==> config.mk <==
export PLATFORM = asap7
export DESIGN_NAME = dly_sched
export DESIGN_NICKNAME = d
export VERILOG_FILES = /design/src/rtl/dly_sched.sv
export SDC_FILE = /design/constraint.sdc
export NUM_CORES = 1
export LEC_CHECK = 0
export BUFFER_PORTS_ARGS = -buffer_cell BUFx2_ASAP7_75t_R
export CAP_MARGIN = 25
export CORE_UTILIZATION = 55
export CORNER = BC
export CTS_CLUSTER_DIAMETER = 20
export DETAILED_ROUTE_END_ITERATION = 16
export GPL_TIMING_DRIVEN = 0
export PLACE_DENSITY_LB_ADDON = 0.08
export SYNTH_ARGS = -nofsm -noshare
export SYNTH_HDL_FRONTEND = slang
export SYNTH_SLANG_ARGS = --single-unit
==> constraint.sdc <==
# times in ps, capacitances in fF
create_clock -name clk -period 260 [get_ports clk]
set_input_delay 13 -clock clk [delete_from_list [all_inputs] [get_ports clk]]
set_output_delay 13 -clock clk [all_outputs]
set_load 1 [all_outputs]
==> src/rtl/dly_sched.sv <==
// Multi-channel delay scheduler: one shared free-running time base, per-channel
// deadline compare, and a priority-encoded event port over the per-channel pulses.

module dly_chan #(
  parameter int W = 16
) (
  input  logic         clk,
  input  logic         reset,
  input  logic [W-1:0] now,
  input  logic [W-1:0] dly,
  input  logic         trig,
  input  logic         cancel,
  input  logic         hold,
  output logic         p,
  output logic         l
);
  logic         active;
  logic [W-1:0] deadline;
  logic         fire;

  assign fire = active & (now == deadline) & ~hold & ~cancel;
  assign p    = fire;
  assign l    = active;

  // Re-arm beats both cancel and completion; a zero-length trigger is a no-op.
  always_ff @(posedge clk) begin
    if (!reset) begin
      active   <= 1'b0;
      deadline <= '0;
    end else if (trig && (dly != '0)) begin
      active   <= 1'b1;
      deadline <= now + dly;
    end else if (cancel || fire) begin
      active   <= 1'b0;
    end
  end
endmodule

module dly_sched #(
  parameter int N = 4,
  parameter int W = 16
) (
  input  logic           clk,
  input  logic           reset,
  input  logic [N-1:0]   trig,
  input  logic [N-1:0]   cancel,
  input  logic [N*W-1:0] dly,
  input  logic           hold,
  output logic [N-1:0]   p,
  output logic [N-1:0]   l,
  output logic           busy,
  output logic           ev_valid,
  output logic [3:0]     ev_id,
  output logic           ev_multi
);
  logic [W-1:0]        now;
  logic [N-1:0][W-1:0] dly_v;
  logic [4:0]          fire_cnt;

  assign dly_v = dly;

  always_ff @(posedge clk) begin
    if (!reset)     now <= '0;
    else if (!hold) now <= now + 1'b1;
  end

  for (genvar i = 0; i < N; i++) begin : g_chan
    dly_chan #(.W(W)) u_chan (
      .clk    (clk),
      .reset  (reset),
      .now    (now),
      .dly    (dly_v[i]),
      .trig   (trig[i]),
      .cancel (cancel[i]),
      .hold   (hold),
      .p      (p[i]),
      .l      (l[i])
    );
  end

  assign busy     = |l;
  assign ev_valid = |p;
  assign ev_multi = (fire_cnt >= 5'd2);

  // Scan high to low so the lowest firing index is the one left in ev_id.
  always_comb begin
    ev_id    = '0;
    fire_cnt = '0;
    for (int i = N - 1; i >= 0; i--)
      if (p[i]) ev_id = 4'(i);
    for (int i = 0; i < N; i++)
      fire_cnt = fire_cnt + 5'(p[i]);
  end
endmodule
==> asap7_excerpts/config.mk <==
# From asap7/config.mk (excerpt)
# The design's config.mk overrides what is set with ?=.
export DONT_USE_CELLS          = *x1p*_ASAP7* *xp*_ASAP7*
export DONT_USE_CELLS          += SDF* ICG*
export IO_PLACER_H             ?= M4
export IO_PLACER_V             ?= M5
export MIN_ROUTING_LAYER       ?= M2
export MIN_CLK_ROUTING_LAYER   ?= M4
export MAX_ROUTING_LAYER       ?= M7
==> asap7_excerpts/tech.lef <==
# From asap7/lef/asap7_tech_1x_201209.lef (excerpt)
LAYER M1
  TYPE ROUTING ;
  DIRECTION VERTICAL ;
  PITCH 0.036 ;
  WIDTH 0.018 ;
END M1
LAYER M2
  TYPE ROUTING ;
  DIRECTION HORIZONTAL ;
  WIDTH 0.018 ;
  PITCH 0.045 0.036 ;
END M2
LAYER M3
  TYPE ROUTING ;
  DIRECTION VERTICAL ;
  PITCH 0.036 ;
  WIDTH 0.018 ;
END M3
LAYER M4
  TYPE ROUTING ;
  DIRECTION HORIZONTAL ;
  PITCH 0.048 ;
  WIDTH 0.024 ;
END M4
LAYER M5
  TYPE ROUTING ;
  DIRECTION VERTICAL ;
  PITCH 0.048 ;
  WIDTH 0.024 ;
END M5
LAYER M6
  TYPE ROUTING ;
  DIRECTION HORIZONTAL ;
  PITCH 0.064 ;
  WIDTH 0.032 ;
END M6
LAYER M7
  TYPE ROUTING ;
  DIRECTION VERTICAL ;
  PITCH 0.064 ;
  WIDTH 0.032 ;
  TYPE ROUTING ;
  DIRECTION VERTICAL ;
END M7
# From asap7/lef/asap7sc7p5t_28_R_1x_220121a.lef (excerpt)
SITE asap7sc7p5t
  CLASS CORE ;
  SIZE 0.054 BY 0.270 ;
END asap7sc7p5t
==> asap7_excerpts/setRC.tcl <==
# From asap7/setRC.tcl (excerpt)
# kohm/um and fF/um, for estimates until the routed wires are extracted.
set_layer_rc -layer M2 -resistance 4.62311E-02 -capacitance 1.84542E-01
set_layer_rc -layer M3 -resistance 3.63251E-02 -capacitance 1.53955E-01
set_layer_rc -layer M4 -resistance 2.03083E-02 -capacitance 1.89434E-01
set_layer_rc -layer M5 -resistance 1.93005E-02 -capacitance 1.71593E-01
set_layer_rc -layer M6 -resistance 1.18619E-02 -capacitance 1.76146E-01
set_layer_rc -layer M7 -resistance 1.25311E-02 -capacitance 1.47030E-01
set_wire_rc -signal -resistance 3.23151E-02 -capacitance 1.73323E-01
set_wire_rc -clock -resistance 5.13971E-02 -capacitance 1.44549E-01
==> asap7_excerpts/cells.lib <==
/* Excerpt of the cell library that the flow read, with its values unchanged. Cells: for some kinds
   of gate, the type with the most instances after synthesis of the first run. It also covers part
   of the worst setup path after layout of the first run. Some of that path's arcs have their delay
   table, with only the index points near the path's slews and loads. Of an arc's conditions, only
   those that set its delay on the path are kept. The other tables are samples, cut to their first
   index points. Units and nominal conditions, the same in each file, are given once. Other cells,
   attributes and tables are omitted. */
/* asap7/lib/NLDM/asap7sc7p5t_AO_RVT_FF_nldm_211120.lib.gz */
library (asap7sc7p5t_AO_RVT_FF_nldm_211120) {
  delay_model : table_lookup;
  capacitive_load_unit (1,ff);
  leakage_power_unit : "1pW";
  time_unit : "1ps";
  voltage_unit : "1V";
  nom_temperature : 0;
  nom_voltage : 0.77;
  operating_conditions (PVT_0P77V_0C) {
    process : 1;
    temperature : 0;
    voltage : 0.77;
  }
  lu_table_template (delay_template_7x7_x1) {
    variable_1 : input_net_transition;
    variable_2 : total_output_net_capacitance;
  }
  cell (AO21x1_ASAP7_75t_R) {
    area : 0.08748;
    pin (Y) {
      direction : output;
      function : "(A1 * A2) + (B)";
      timing () {
        related_pin : "A2";
        timing_sense : positive_unate;
        timing_type : combinational;
        cell_fall (delay_template_7x7_x1) {
          index_1 ("20, 40");
          index_2 ("0.72, 1.44");
          values ( \
            "17.4909, 19.6835", \
            "21.1703, 23.4258" \
          );
        }
      }
    }
    pin (A1) {
      direction : input;
      capacitance : 0.620008;
    }
    pin (A2) {
      direction : input;
      capacitance : 0.634173;
    }
    pin (B) {
      direction : input;
      capacitance : 0.634463;
    }
  }
  cell (AO221x1_ASAP7_75t_R) {
    area : 0.1458;
    pin (Y) {
      direction : output;
      function : "(A1 * A2) + (B1 * B2) + (C)";
      timing () {
        related_pin : "C";
        timing_sense : positive_unate;
        timing_type : combinational;
        when : "(A1 * !A2 * B1 * !B2)";
        cell_fall (delay_template_7x7_x1) {
          index_1 ("5, 10, 20");
          index_2 ("0.72, 1.44");
          values ( \
            "20.9785, 23.5442", \
            "22.1031, 24.6781", \
            "24.3661, 26.9338" \
          );
        }
      }
    }
    pin (A1) {
      direction : input;
      capacitance : 0.524398;
    }
    pin (A2) {
      direction : input;
      capacitance : 0.490212;
    }
    pin (B1) {
      direction : input;
      capacitance : 0.570435;
    }
    pin (B2) {
      direction : input;
      capacitance : 0.537586;
    }
    pin (C) {
      direction : input;
      capacitance : 0.534412;
    }
  }
}
/* asap7/lib/NLDM/asap7sc7p5t_INVBUF_RVT_FF_nldm_220122.lib.gz */
library (asap7sc7p5t_INVBUF_RVT_FF_nldm_211120) {
  lu_table_template (delay_template_7x7_x1) {
    variable_1 : input_net_transition;
    variable_2 : total_output_net_capacitance;
  }
  cell (BUFx2_ASAP7_75t_R) {
    area : 0.0729;
    pin (Y) {
      direction : output;
      function : "A";
      timing () {
        related_pin : "A";
        timing_sense : positive_unate;
        timing_type : combinational;
        cell_fall (delay_template_7x7_x1) {
          index_1 ("10, 20, 40");
          index_2 ("2.88, 5.76, 11.52");
          values ( \
            "17.2451, 21.0313, 27.9712", \
            "20.3794, 24.1683, 31.066", \
            "25.2633, 29.1814, 36.1697" \
          );
        }
      }
    }
    pin (A) {
      direction : input;
      capacitance : 0.577042;
    }
  }
  cell (INVx1_ASAP7_75t_R) {
    area : 0.04374;
    leakage_power () {
      value : 32.6162;
    }
    pin (Y) {
      direction : output;
      function : "!A";
      timing () {
        related_pin : "A";
        timing_sense : negative_unate;
        timing_type : combinational;
        cell_fall (delay_template_7x7_x1) {
          index_1 ("20, 40");
          index_2 ("2.88, 5.76, 11.52");
          values ( \
            "14.3589, 21.2492, 34.4354", \
            "18.6943, 27.2499, 40.9069" \
          );
        }
      }
    }
    pin (A) {
      direction : input;
      capacitance : 0.683716;
    }
  }
}
/* asap7/lib/NLDM/asap7sc7p5t_SIMPLE_RVT_FF_nldm_211120.lib.gz */
library (asap7sc7p5t_SIMPLE_RVT_FF_nldm_250407) {
  lu_table_template (delay_template_7x7) {
    variable_1 : input_net_transition;
    variable_2 : total_output_net_capacitance;
  }
  cell (AND2x2_ASAP7_75t_R) {
    area : 0.08748;
    pin (Y) {
      direction : output;
      function : "(A * B)";
      timing () {
        related_pin : "B";
        timing_sense : positive_unate;
        timing_type : combinational;
        cell_fall (delay_template_7x7) {
          index_1 ("5, 10, 20");
          index_2 ("1.44, 2.88");
          values ( \
            "13.9294, 16.1726", \
            "15.5715, 17.8149", \
            "18.7696, 20.9977" \
          );
        }
      }
    }
    pin (A) {
      direction : input;
      capacitance : 0.565527;
    }
    pin (B) {
      direction : input;
      capacitance : 0.577011;
    }
  }
  cell (NAND2x1_ASAP7_75t_R) {
    area : 0.08748;
    cell_leakage_power : 73.0228;
    leakage_power () {
      value : 73.0228;
    }
    pin (Y) {
      direction : output;
      function : "(!A) + (!B)";
    }
    pin (A) {
      direction : input;
      capacitance : 1.07898;
    }
    pin (B) {
      direction : input;
      capacitance : 1.08055;
    }
  }
  cell (OR4x2_ASAP7_75t_R) {
    area : 0.11664;
    pin (Y) {
      direction : output;
      function : "(A) + (B) + (C) + (D)";
      timing () {
        related_pin : "A";
        timing_sense : positive_unate;
        timing_type : combinational;
        cell_fall (delay_template_7x7) {
          index_1 ("10, 20");
          index_2 ("2.88, 5.76");
          values ( \
            "32.2239, 37.4677", \
            "34.8224, 40.0703" \
          );
        }
      }
    }
    pin (A) {
      direction : input;
      capacitance : 0.656953;
    }
    pin (B) {
      direction : input;
      capacitance : 0.61397;
    }
    pin (C) {
      direction : input;
      capacitance : 0.611683;
    }
    pin (D) {
      direction : input;
      capacitance : 0.629715;
    }
  }
  cell (XNOR2x2_ASAP7_75t_R) {
    area : 0.16038;
    cell_leakage_power : 154.365;
    leakage_power () {
      value : 154.365;
    }
    pin (Y) {
      direction : output;
      function : "(A * B) + (!A * !B)";
    }
    pin (A) {
      direction : input;
      capacitance : 1.08224;
    }
    pin (B) {
      direction : input;
      capacitance : 1.01434;
    }
  }
}
/* asap7/lib/NLDM/asap7sc7p5t_SEQ_RVT_FF_nldm_220123.lib */
library (asap7sc7p5t_SEQ_RVT_FF_nldm_220123) {
  lu_table_template (delay_template_7x7) {
    variable_1 : input_net_transition;
    variable_2 : total_output_net_capacitance;
  }
  power_lut_template (passive_power_template_7x1) {
    variable_1 : input_transition_time;
  }
  cell (DFFHQNx1_ASAP7_75t_R) {
    area : 0.2916;
    leakage_power () {
      value : 150.698;
    }
    pin (QN) {
      direction : output;
      function : "IQN";
      timing () {
        related_pin : "CLK";
        timing_sense : non_unate;
        timing_type : rising_edge;
        cell_rise (delay_template_7x7) {
          index_1 ("10, 20, 40");
          index_2 ("1.44, 2.88, 5.76");
          values ( \
            "38.6193, 44.0722, 53.2093", \
            "41.225, 46.6707, 55.7888", \
            "44.9369, 50.3807, 59.4977" \
          );
        }
      }
    }
    pin (CLK) {
      direction : input;
      capacitance : 0.52201;
      internal_power () {
        when : "(!D * !QN)";
        fall_power (passive_power_template_7x1) {
          index_1 ("5, 10, 20");
          values ( \
            "0.729938, 0.724046, 0.718802" \
          );
        }
      }
    }
    pin (D) {
      direction : input;
      capacitance : 0.62135;
    }
    ff (IQN,IQNN) {
      clocked_on : "CLK";
      next_state : "!D";
    }
  }
}
== Use of the excerpt's cells after synthesis of the first run ==
{| class="wikitable"
|+ Instances and area
! cell type !! number !! area (um^2)
|-
| DFFHQNx1 || 84 || 24.494
|-
| INVx1 || 84 || 3.674
|-
| NAND2x1 || 72 || 6.299
|-
| XNOR2x2 || 68 || 10.906
|-
| AND2x2 || 59 || 5.161
|-
| BUFx2 || 58 || 4.228
|-
| AO21x1 || 29 || 2.537
|-
| AO221x1 || 18 || 2.624
|-
| OR4x2 || 1 || 0.117
|-
| types not in the excerpt (37) || 524 || 61.236
|-
| total || 997 || 121.276
|}

== Worst setup path after layout of the first run, arc by arc ==
With extracted wires. A load is pins plus wire; the timer also models wire resistance, so a delay can differ from the table's value at that load.

* Path kind: reg2out
* Clock arrival at the launching flip-flop: 50.5 ps

{| class="wikitable"
|+ Arcs
! cell type !! pins !! edges !! wire delay to the input (ps) !! slew at the input (ps) !! fanout !! load (fF) !! cell delay (ps)
|-
| DFFHQNx1 || CLK -> QN || rise -> rise || 0.0 || 22.1 || 3 || 2.65 || 46.1
|-
| INVx1 || A -> Y || rise -> fall || 0.3 || 24.9 || 3 || 3.10 || 15.7
|-
| BUFx2 || A -> Y || fall -> fall || 0.7 || 21.2 || 10 || 10.98 || 29.7
|-
| AO22x1 || B2 -> Y || fall -> fall || 1.3 || 32.9 || 1 || 0.69 || 24.6
|-
| AO221x1 || C -> Y || fall -> fall || 0.0 || 8.5 || 1 || 0.78 || 22.0
|-
| OR4x1 || C -> Y || fall -> fall || 0.1 || 9.8 || 1 || 0.85 || 26.4
|-
| OR4x2 || A -> Y || fall -> fall || 0.1 || 10.5 || 3 || 5.10 || 35.7
|-
| AO21x1 || A2 -> Y || fall -> fall || 1.6 || 23.7 || 1 || 0.60 || 17.8
|-
| AND2x2 || B -> Y || fall -> fall || 0.0 || 7.2 || 1 || 0.79 || 13.6
|-
| BUFx3 || A -> Y || fall -> fall || 0.1 || 5.8 || 1 || 1.16 || 12.1
|}

* Arrival: 298.3 ps
* Data required time: 247.0 ps
* Setup slack: -51.3 ps

==> impl_metrics.env, run 1 <==
export IMPL_ys_flop_type="DFFHQNx1"
export IMPL_numCtsBuffers=9
export IMPL_drt_first_pass_iters=4
export IMPL_hold_class="input port to flop"
export IMPL_fin_tns_setup_ps=-348
export IMPL_cp_required_ps=247
export IMPL_r2r_setup_slack_ps=-10
export IMPL_synthXorXnorAreaFrac=0.172
export IMPL_yosys_top_cells_count="84 x DFFHQNx1, 84 x INVx1, 72 x NAND2x1"
export IMPL_crit_chain="INVx1, BUFx2, AO22x1, AO221x1, OR4x1, OR4x2, AO21x1, AND2x2, BUFx3"
export IMPL_cp_arrival_ps=298
export IMPL_synthSimpleGateAreaFrac=0.284
export IMPL_crit_slowest_cell="DFFHQNx1"
export IMPL_status="finished with violations"
export IMPL_core_area_um2=216
export IMPL_power_total_mw=1.28
export IMPL_yosys_area_top_type="DFFHQNx1"
export IMPL_rr_endpoint="g_chan[0].u_chan.deadline[14]"
export IMPL_worstSkewPairLatency_ps=51
export IMPL_wl_per_cell_um=2.79
export IMPL_tightest_slew_ps=58.5
export IMPL_cts_num_sinks=84
export IMPL_grt_pass1_vias=8876
export IMPL_grt_ovfl_total=0
export IMPL_ff_latch_area_um2=24.6
export IMPL_holdWs_ps=2.73
export IMPL_critPathKind="flop to output pin"
export IMPL_root_buffer="BUFx4"
export IMPL_dp_hpwl_um=2560
export IMPL_power_density_nw_per_um2=9250
export IMPL_vias=10400
export IMPL_critPathLaunch="now[7]"
export IMPL_synth_comb_area_leader="simple AND/OR/NAND/NOR gates"
export IMPL_grt_pass1_wl_um=5000
export IMPL_worstRegToRegCells=12
export IMPL_grt_use_total=0.146
export IMPL_grt_start_max_net_pins=14
export IMPL_detail_route_antenna_nets=0
export IMPL_areaGrowthSynthToFinish_pct=14.3
export IMPL_min_delay_path_depth=5
export IMPL_syn_area_per_cell_um2=0.122
export IMPL_timing_final_crit_share=1.20
export IMPL_rsz0062_at_grt="true"
export IMPL_port_buffers=85
export IMPL_vdd_ir_drop_max_mv=2.93
export IMPL_fin_nets=1224
export IMPL_cap_violations=0
export IMPL_routed_wl_um=3510
export IMPL_cts_htree_levels=3
export IMPL_vias_per_cell=8.25
export IMPL_finalHoldViolCount=0
export IMPL_cts_root_to_sink_buffers=2
export IMPL_dp_cells=1191
export IMPL_path_max_fanout=10
export IMPL_synth_seq_cells=84
export IMPL_cts_tree="done"
export IMPL_synthAdderAreaFrac=0.0392
export IMPL_syn_inst=997
export IMPL_violations="negative setup slack"
export IMPL_max_freq_mhz=3210
export IMPL_cp_end_kind="output pin"
export IMPL_hold_start="cancel[1]"
export IMPL_async_reset_ff_frac=0
export IMPL_min_to="g_chan[1].u_chan.l"
export IMPL_startpoint_type="flop"
export IMPL_setup_violations=18
export IMPL_num_rows=54
export IMPL_dr_first_iter_drc_count=321
export IMPL_fillers=1235
export IMPL_dieHeight_um=16.8
export IMPL_synth_compound_area_frac=0.226
export IMPL_max_stage_delay_ps=46
export IMPL_skew_ps=4.42
export IMPL_die_area_um2=284
export IMPL_synthDistinctLibCells=46
export IMPL_antenna_cells=0
export IMPL_setup_ws_ps=-51.3
export IMPL_drive_gt1_frac=0.503
export IMPL_slew_headroom=0.817
export IMPL_yosysSeqAreaShare=0.202
export IMPL_yosys_area_top_type_share=0.202
export IMPL_yosysWarningCount=1
export IMPL_period_minus_slack_ps=311
export IMPL_start_util=0.562
export IMPL_multi_input_area_um2=87.9
export IMPL_finalMaxSlewViolations=0
export IMPL_post_route_drc_count=0
export IMPL_fin_cells=1258
export IMPL_place_congestion=0.615
export IMPL_pin_count=90
export IMPL_leakage_nw=104
export IMPL_synth_area_leaders="DFFHQNx1 20%, XNOR2x2 9.0%, XOR2x2 7.9%"
export IMPL_clk_transition_reported_paths_ps=22
export IMPL_dieWidth_um=16.8
export IMPL_synth_area_um2=121
export IMPL_r2r_start="now[0]"
[critical path, delay by kind of cell, from the launching register on]
family | cells | cell delay (ps)
compound gates | 3 | 64
simple gates | 3 | 76
buf+inv | 3 | 58
flops | 1 | 46
[flip-flops by register name (all words and copies together), names as in the netlist]
register	flops
g_chan.u_chan.deadline	64
g_chan.u_chan.l	4
now	16
[metal layers]
layer | global-route usage | up-vias | part of all wire | wire length (µm)
M1 | - | 3827 | - | -
M2 | 0.353 | 5637 | 0.37 | 1310
M3 | 0.290 | 808 | 0.47 | 1660
M4 | 0.0330 | 111 | 0.13 | 443
M5 | 0.0306 | 0 | 0.027 | 95
M6 | 0 | 0 | 0 | 0
M7 | 0 | - | 0 | 0
[layout by cell type (no fill, tap or decap), types with 27 or more instances in the layout]
cell type	netlist	routed
BUFx2	58	139
INVx1	84	80
DFFHQNx1	84	80
NAND2x1	72	72
XNOR2x2	68	68
XOR2x2	60	60
AND3x1	56	56
AND2x2	59	55
OA211x2	54	54
BUFx3	6	48
OR3x1	44	43
OR4x1	35	35
MAJx2	30	30
OA21x2	28	28
OR2x2	28	28
AO21x1	29	27
[area by class of cell]
type / instances / share of cell area
buffer: 67 / 0.0414
clock buffer: 13 / 0.0110
clock inverter: 3 / 0.00158
inverter: 89 / 0.0297
multi-input combinational: 755 / 0.634
sequential: 84 / 0.177
tap: 108 / 0.0227
tie: 2 / 0.000631
timing repair buffer: 137 / 0.0813
[per-stage QoR]
stage | setup slack (ps) | instance area (µm²) | utilization
after global routing | -56.2 | 139 | 0.642
after detailed placement | -29.8 | 131 | 0.606
after global placement | -30.1 | 131 | 0.606
after CTS | -45.9 | 136 | 0.629
final | -51.3 | 139 | 0.642
after floorplan | 0.658 | 121 | -
[power breakdown]
part           total, mW  internal [mW]  switching, mW
clock              0.335          0.150          0.184
combinational      0.404          0.220          0.184
sequential         0.543          0.517         0.0261
[worst max path at each step]
stage / cells past startpoint / end
floorplan: 10 / g_chan[1].u_chan.deadline[14]
global placement: 10 / g_chan[1].u_chan.deadline[14]
detailed placement: 10 / g_chan[1].u_chan.deadline[14]
CTS: 9 / ev_id[0]
global route: 9 / ev_id[0]
finish: 9 / ev_id[0]
[cell families after synthesis]
group	after synthesis
AND/OR/NAND/NOR	368
adder cells (fa/ha/maj)	34
AO/OA/AOI/OAI	223
flip-flops	84
XOR/XNOR	130
buffers and inverters	157
other	1
[what timing repair did]
item,4_1_cts,5_1_grt
resized for setup,41,16
endpoints found under the hold margin,7,0
pin swaps,18,35
hold buffers,8,0
setup buffers,20,24
endpoints found under the setup margin,18,23
(Power assumes the default switching activity.)
==> inputs of run 2 (changes only) <==
- PLACE_DENSITY: not set -> 0.79
- PLACE_DENSITY_LB_ADDON: 0.08 -> not set
==> impl_metrics.env, run 2 (synthesized netlist as in run 1, its figures left out) <==
export IMPL_die_area_um2=284
export IMPL_core_area_um2=216
export IMPL_cp_end_kind="output pin"
export IMPL_port_buffers=85
export IMPL_critPathKind="flop to output pin"
export IMPL_worstSkewPairLatency_ps=50
export IMPL_hold_start="cancel[1]"
export IMPL_cts_num_sinks=84
export IMPL_root_buffer="BUFx4"
export IMPL_start_util=0.562
export IMPL_fin_nets=1240
export IMPL_switchingPower_uw=392
export IMPL_pre_cts_ws_ps=-28.6
export IMPL_violations="negative setup slack"
export IMPL_post_route_drc_count=0
export IMPL_tightest_slew_ps=55.6
export IMPL_intPower_uw=887
export IMPL_areaGrowthSynthToFinish_pct=15.7
export IMPL_r2r_start="now[0]"
export IMPL_critPathLaunch="now[4]"
export IMPL_largest_register_ffs=64
export IMPL_top_register="g_chan.u_chan.deadline"
export IMPL_vias=10600
export IMPL_p_clk_frac=0.260
export IMPL_setup_ws_ps=-45.6
export IMPL_drt_first_pass_iters=6
export IMPL_routed_wl_um=3500
export IMPL_hold_class="input port to flop"
export IMPL_timing_final_crit_share=1.18
export IMPL_place_congestion=0.627
export IMPL_final_common_cell="BUFx2"
export IMPL_rsz0062_at_grt="true"
export IMPL_finalMaxSlewViolations=0
export IMPL_setup_violations=16
export IMPL_p_comb_frac=0.316
export IMPL_status="finished with violations"
export IMPL_period_minus_slack_ps=306
export IMPL_route_m3_wl_um=1690
export IMPL_holdWs_ps=1.92
export IMPL_slew_headroom=0.826
export IMPL_vias_per_cell=8.37
export IMPL_antenna_cells=0
export IMPL_clk_transition_reported_paths_ps=21
export IMPL_wl_m2_um=1180
export IMPL_worstRegToRegCells=11
export IMPL_drive_gt1_frac=0.510
export IMPL_dr_first_iter_drc_count=273
export IMPL_pin_count=90
export IMPL_cp_required_ps=247
export IMPL_path_max_fanout=3
export IMPL_dieHeight_um=16.8
export IMPL_cap_violations=0
export IMPL_skew_ps=3.63
export IMPL_most_common_layout_cells="127 x BUFx2, 81 x DFFHQNx1, 78 x INVx1, 72 x NAND2x1, 70 x BUFx3"
export IMPL_num_rows=54
export IMPL_cp_arrival_ps=293
export IMPL_wl_m4_um=502
export IMPL_cts_root_to_sink_buffers=2
export IMPL_fillers=1142
export IMPL_grt_pass1_wl_um=5000
export IMPL_grt_pass1_vias=9066
export IMPL_seq_power_share=0.424
export IMPL_cts_tree="done"
export IMPL_dp_hpwl_um=2510
export IMPL_max_freq_mhz=3270
export IMPL_dieWidth_um=16.8
export IMPL_cts_htree_levels=3
export IMPL_grt_start_max_net_pins=15
export IMPL_grt_use_total=0.144
export IMPL_detail_route_antenna_nets=0
export IMPL_numCtsBuffers=9
export IMPL_vdd_ir_drop_max_mv=3.64
export IMPL_min_delay_path_depth=5
export IMPL_finalHoldViolCount=0
export IMPL_p_sw_frac=0.307
export IMPL_grt_ovfl_total=0
export IMPL_leakage_nw=107
export IMPL_startpoint_type="flop"
export IMPL_power_density_nw_per_um2=9110
export IMPL_wl_per_cell_um=2.75
run 2: final timing paths:
path,endpoint,slack [ps]
min,g_chan[1].u_chan.l,2
max,ev_id[0],-46
max reg2reg,g_chan[1].u_chan.deadline[14],-10
min reg2reg,g_chan[1].u_chan.deadline[7],49
run 2: repair_timing:
action                                  4_1_cts  5_1_grt
setup buffers                                35       28
endpoints found under the setup margin       18       25
hold endpoints to repair                      7        0
resized for setup                            69       20
pin swaps                                    34       35
hold buffers                                  8        0
run 2: stage by stage:
| stage | area [µm²] | util | TNS (ps) | total power, mW | cells |
|---|---|---|---|---|---|
| 2_1_floorplan | 121 | - | 0 | 0.855 | 998 |
| 3_3_place_gp | 131 | 0.606 | -206 | 0.936 | 1191 |
| 3_5_place_dp | 131 | 0.606 | -211 | 0.939 | 1191 |
| 4_1_cts | 138 | 0.637 | -253 | 1.26 | 1246 |
| 5_1_grt | 140 | 0.651 | -361 | 1.30 | 1272 |
| 6_report | 140 | 0.651 | -294 | 1.28 | 1272 |
run 2: power by group through the flow:
stage / combinational (mW) / clock, mW / sequential [mW]
final: 0.404 / 0.332 / 0.543
after global routing: 0.415 / 0.337 / 0.544
after CTS: 0.395 / 0.326 / 0.543
after detailed placement: 0.377 / 0 / 0.561
after global placement: 0.375 / 0 / 0.561
after floorplan: 0.297 / 0 / 0.558
run 2: metal layers:
| metal | GRT usage | share of wire |
|---|---|---|
| M2 | 0.334 | 0.34 |
| M3 | 0.293 | 0.48 |
| M4 | 0.0384 | 0.14 |
| M5 | 0.0353 | 0.035 |
| M6 | 0 | 0 |
| M7 | 0 | 0 |
run 2: critical path, stage by stage, from the launching register on:
cell and delay [ps]:
DFFHQNx2 49, BUFx6f 17, XOR2x1 17, OR4x1 24, OR5x1 26, OR4x1 25, OR4x2 38, AO21x1 19
AND2x2 14, BUFx3 12
run 2: cell type report:
| class | count | area (µm²) | area share |
|---|---|---|---|
| clock buffers | 13 | 1.57 | 0.0112 |
| well taps | 108 | 3.15 | 0.0224 |
| clock inverters | 1 | 0.0729 | 0.000519 |
| tie cells | 2 | 0.0875 | 0.000623 |
| repair buffers | 156 | 12.9 | 0.0918 |
| flip-flops and latches | 84 | 24.5 | 0.175 |
| multi-input cells | 755 | 87.9 | 0.626 |
| inverters | 89 | 4.26 | 0.0303 |
| plain buffers | 64 | 5.92 | 0.0422 |
==> inputs of run 3 (changes only) <==
--- a/config.mk
+++ b/config.mk
@@ -8,4 +8,5 @@
 export BUFFER_PORTS_ARGS = -buffer_cell BUFx2_ASAP7_75t_R
 export CAP_MARGIN = 25
+export CORE_MARGIN = 1.2
 export CORE_UTILIZATION = 55
 export CORNER = BC
==> constraint.sdc (replaced) <==
# times in ps, capacitances in fF
create_clock -name clk -period 260 [get_ports clk]
set_input_delay 13 -clock clk [delete_from_list [all_inputs] [get_ports clk]]
set_output_delay 13 -clock clk [all_outputs]
set_load 5 [all_outputs]
==> impl_metrics.env, run 3 (synthesized netlist as in run 1, its figures left out) <==
export IMPL_rsz0062_at_grt="true"
export IMPL_vias_per_cell=8.29
export IMPL_skew_ps=4.43
export IMPL_critPathKind="flop to output pin"
export IMPL_most_common_layout_cells="127 x BUFx2, 80 x DFFHQNx1, 78 x INVx1, 72 x NAND2x1, 68 x XNOR2x2"
export IMPL_cp_top_family="simple AND/OR/NAND/NOR gates"
export IMPL_grt_pass1_vias=9120
export IMPL_dp_hpwl_um=2540
export IMPL_vdd_ir_drop_max_mv=4.17
export IMPL_final_util=0.656
export IMPL_dieWidth_um=17.2
export IMPL_status="finished with violations"
export IMPL_r2r_setup_slack_ps=-11
export IMPL_top_register="g_chan.u_chan.deadline"
export IMPL_violations="negative setup slack"
export IMPL_drive_gt1_frac=0.511
export IMPL_max_stage_delay_ps=49
export IMPL_tightest_slew_ps=57.4
export IMPL_cap_violations=0
export IMPL_cts_num_sinks=84
export IMPL_power_total_mw=1.38
export IMPL_routed_wl_um=3500
export IMPL_numCtsBuffers=9
export IMPL_hold_start="cancel[1]"
export IMPL_post_route_drc_count=0
export IMPL_start_util=0.562
export IMPL_rr_endpoint="g_chan[1].u_chan.deadline[14]"
export IMPL_max_freq_mhz=3250
export IMPL_largest_register_ffs=64
export IMPL_clk_transition_reported_paths_ps=23
export IMPL_fin_nets=1242
export IMPL_cp_end_kind="output pin"
export IMPL_pre_cts_ws_ps=-30.3
export IMPL_die_area_um2=298
export IMPL_cp_arrival_ps=295
export IMPL_final_common_cell="BUFx2"
export IMPL_antenna_cells=0
export IMPL_grt_use_total=0.136
export IMPL_port_buffers=85
export IMPL_min_to="g_chan[1].u_chan.l"
export IMPL_finalHoldViolCount=0
export IMPL_setup_violations=16
export IMPL_num_rows=54
export IMPL_worstSkewPairLatency_ps=51
export IMPL_min_delay_path_depth=5
export IMPL_startpoint_type="flop"
export IMPL_setup_ws_ps=-47.5
export IMPL_areaGrowthSynthToFinish_pct=16.8
export IMPL_root_buffer="BUFx4"
export IMPL_grt_ovfl_total=0
export IMPL_dr_first_iter_drc_count=277
export IMPL_place_congestion=0.616
export IMPL_timing_final_crit_share=1.18
export IMPL_cts_htree_levels=3
export IMPL_detail_route_antenna_nets=0
export IMPL_path_max_fanout=3
export IMPL_grt_start_max_net_pins=15
export IMPL_pin_count=90
export IMPL_cp_num_buf_inv=2
export IMPL_vias=10600
export IMPL_core_area_um2=216
export IMPL_dieHeight_um=17.2
export IMPL_power_density_nw_per_um2=9750
export IMPL_slew_headroom=0.821
export IMPL_finalMaxSlewViolations=0
export IMPL_crit_slowest_cell="DFFHQNx2"
export IMPL_leakage_nw=109
export IMPL_worstRegToRegCells=11
export IMPL_wl_per_cell_um=2.75
export IMPL_cp_required_ps=247
export IMPL_hold_class="input port to flop"
export IMPL_crit_chain="BUFx6f, XOR2x1, OR4x1, OR5x1, OR4x1, OR4x2, AO21x1, AND2x2, BUFx6f"
export IMPL_cts_tree="done"
export IMPL_grt_pass1_wl_um=5030
export IMPL_period_minus_slack_ps=308
export IMPL_r2r_start="now[0]"
export IMPL_cts_root_to_sink_buffers=2
export IMPL_drt_first_pass_iters=6
==> run 3: cell types whose count changed in the layout (fill, tap and decap cells not counted), moves of 2 or more <==
cell,delta
BUFx3,-7
BUFx6f,+8
BUFx24,+2
INVx5,-2
==> run 3: how the worst max path moves through the flow <==
stage,from,endpoint,depth (start not counted)
6_report,now[4],ev_id[0],9
5_1_grt,now[4],ev_id[0],9
4_1_cts,now[4],ev_id[0],9
3_5_place_dp,now[3],ev_id[0],10
3_3_place_gp,now[4],ev_id[0],9
2_1_floorplan,now[0],g_chan[1].u_chan.deadline[14],10
==> run 3: per-stage QoR <==
stage                     hold WS, ps  instances  setup TNS (ps)  area, µm²
after floorplan                  20.4        998               0        121
after global placement           33.3       1191            -228        131
after detailed placement         33.5       1191            -245        131
after CTS                       0.924       1251            -278        139
after global routing             1.59       1276            -430        142
final                            2.52       1276            -326        142
==> run 3: layout make-up <==
class                           count  area [µm²]
Buffer                             67        6.21
Clock buffer                       14        2.26
Clock inverter                      2       0.190
Fill cell                        1135        74.1
Inverter                           89        4.18
Multi-Input combinational cell    755        87.8
Sequential cell                    84        24.6
Tap cell                          108        3.15
Tie cell                            2      0.0875
Timing Repair Buffer              155        13.2
==> run 3: what timing repair did <==
| action | in CTS | in global routing |
|---|---|---|
| resized for setup | 77 | 17 |
| endpoints found under the setup margin | 19 | 23 |
| setup buffers | 37 | 27 |
| pin swaps | 27 | 35 |
| endpoints found under the hold margin | 7 | 0 |
| hold buffers | 8 | 0 |
==> run 3: power breakdown <==
| group | total, mW | switching, mW | internal [mW] |
|---|---|---|---|
| clock | 0.426 | 0.192 | 0.234 |
| sequential | 0.543 | 0.0261 | 0.517 |
| combinational | 0.411 | 0.190 | 0.221 |
==> run 3: worst reg2reg max path, delay by kind of cell, from the launching register on <==
family | cells | stage delay [ps]
buffers and inverters | 3 | 39
flip-flops | 1 | 51
XOR/XNOR | 1 | 21
adder cells (fa/ha/maj) | 2 | 44
AO/OA/AOI/OAI | 4 | 91
AND/OR/NAND/NOR | 1 | 17
==> run 3: metal layers <==
metal  wire, µm  share of wire  vias to the layer above  track usage
M7            0              0                        -            0
M6            0              0                        0            0
M5          120          0.034                        0       0.0348
M4          480           0.14                      105       0.0341
M3         1690           0.48                      908        0.275
M2         1210           0.34                     5706        0.317
M1            -              -                     3862            -
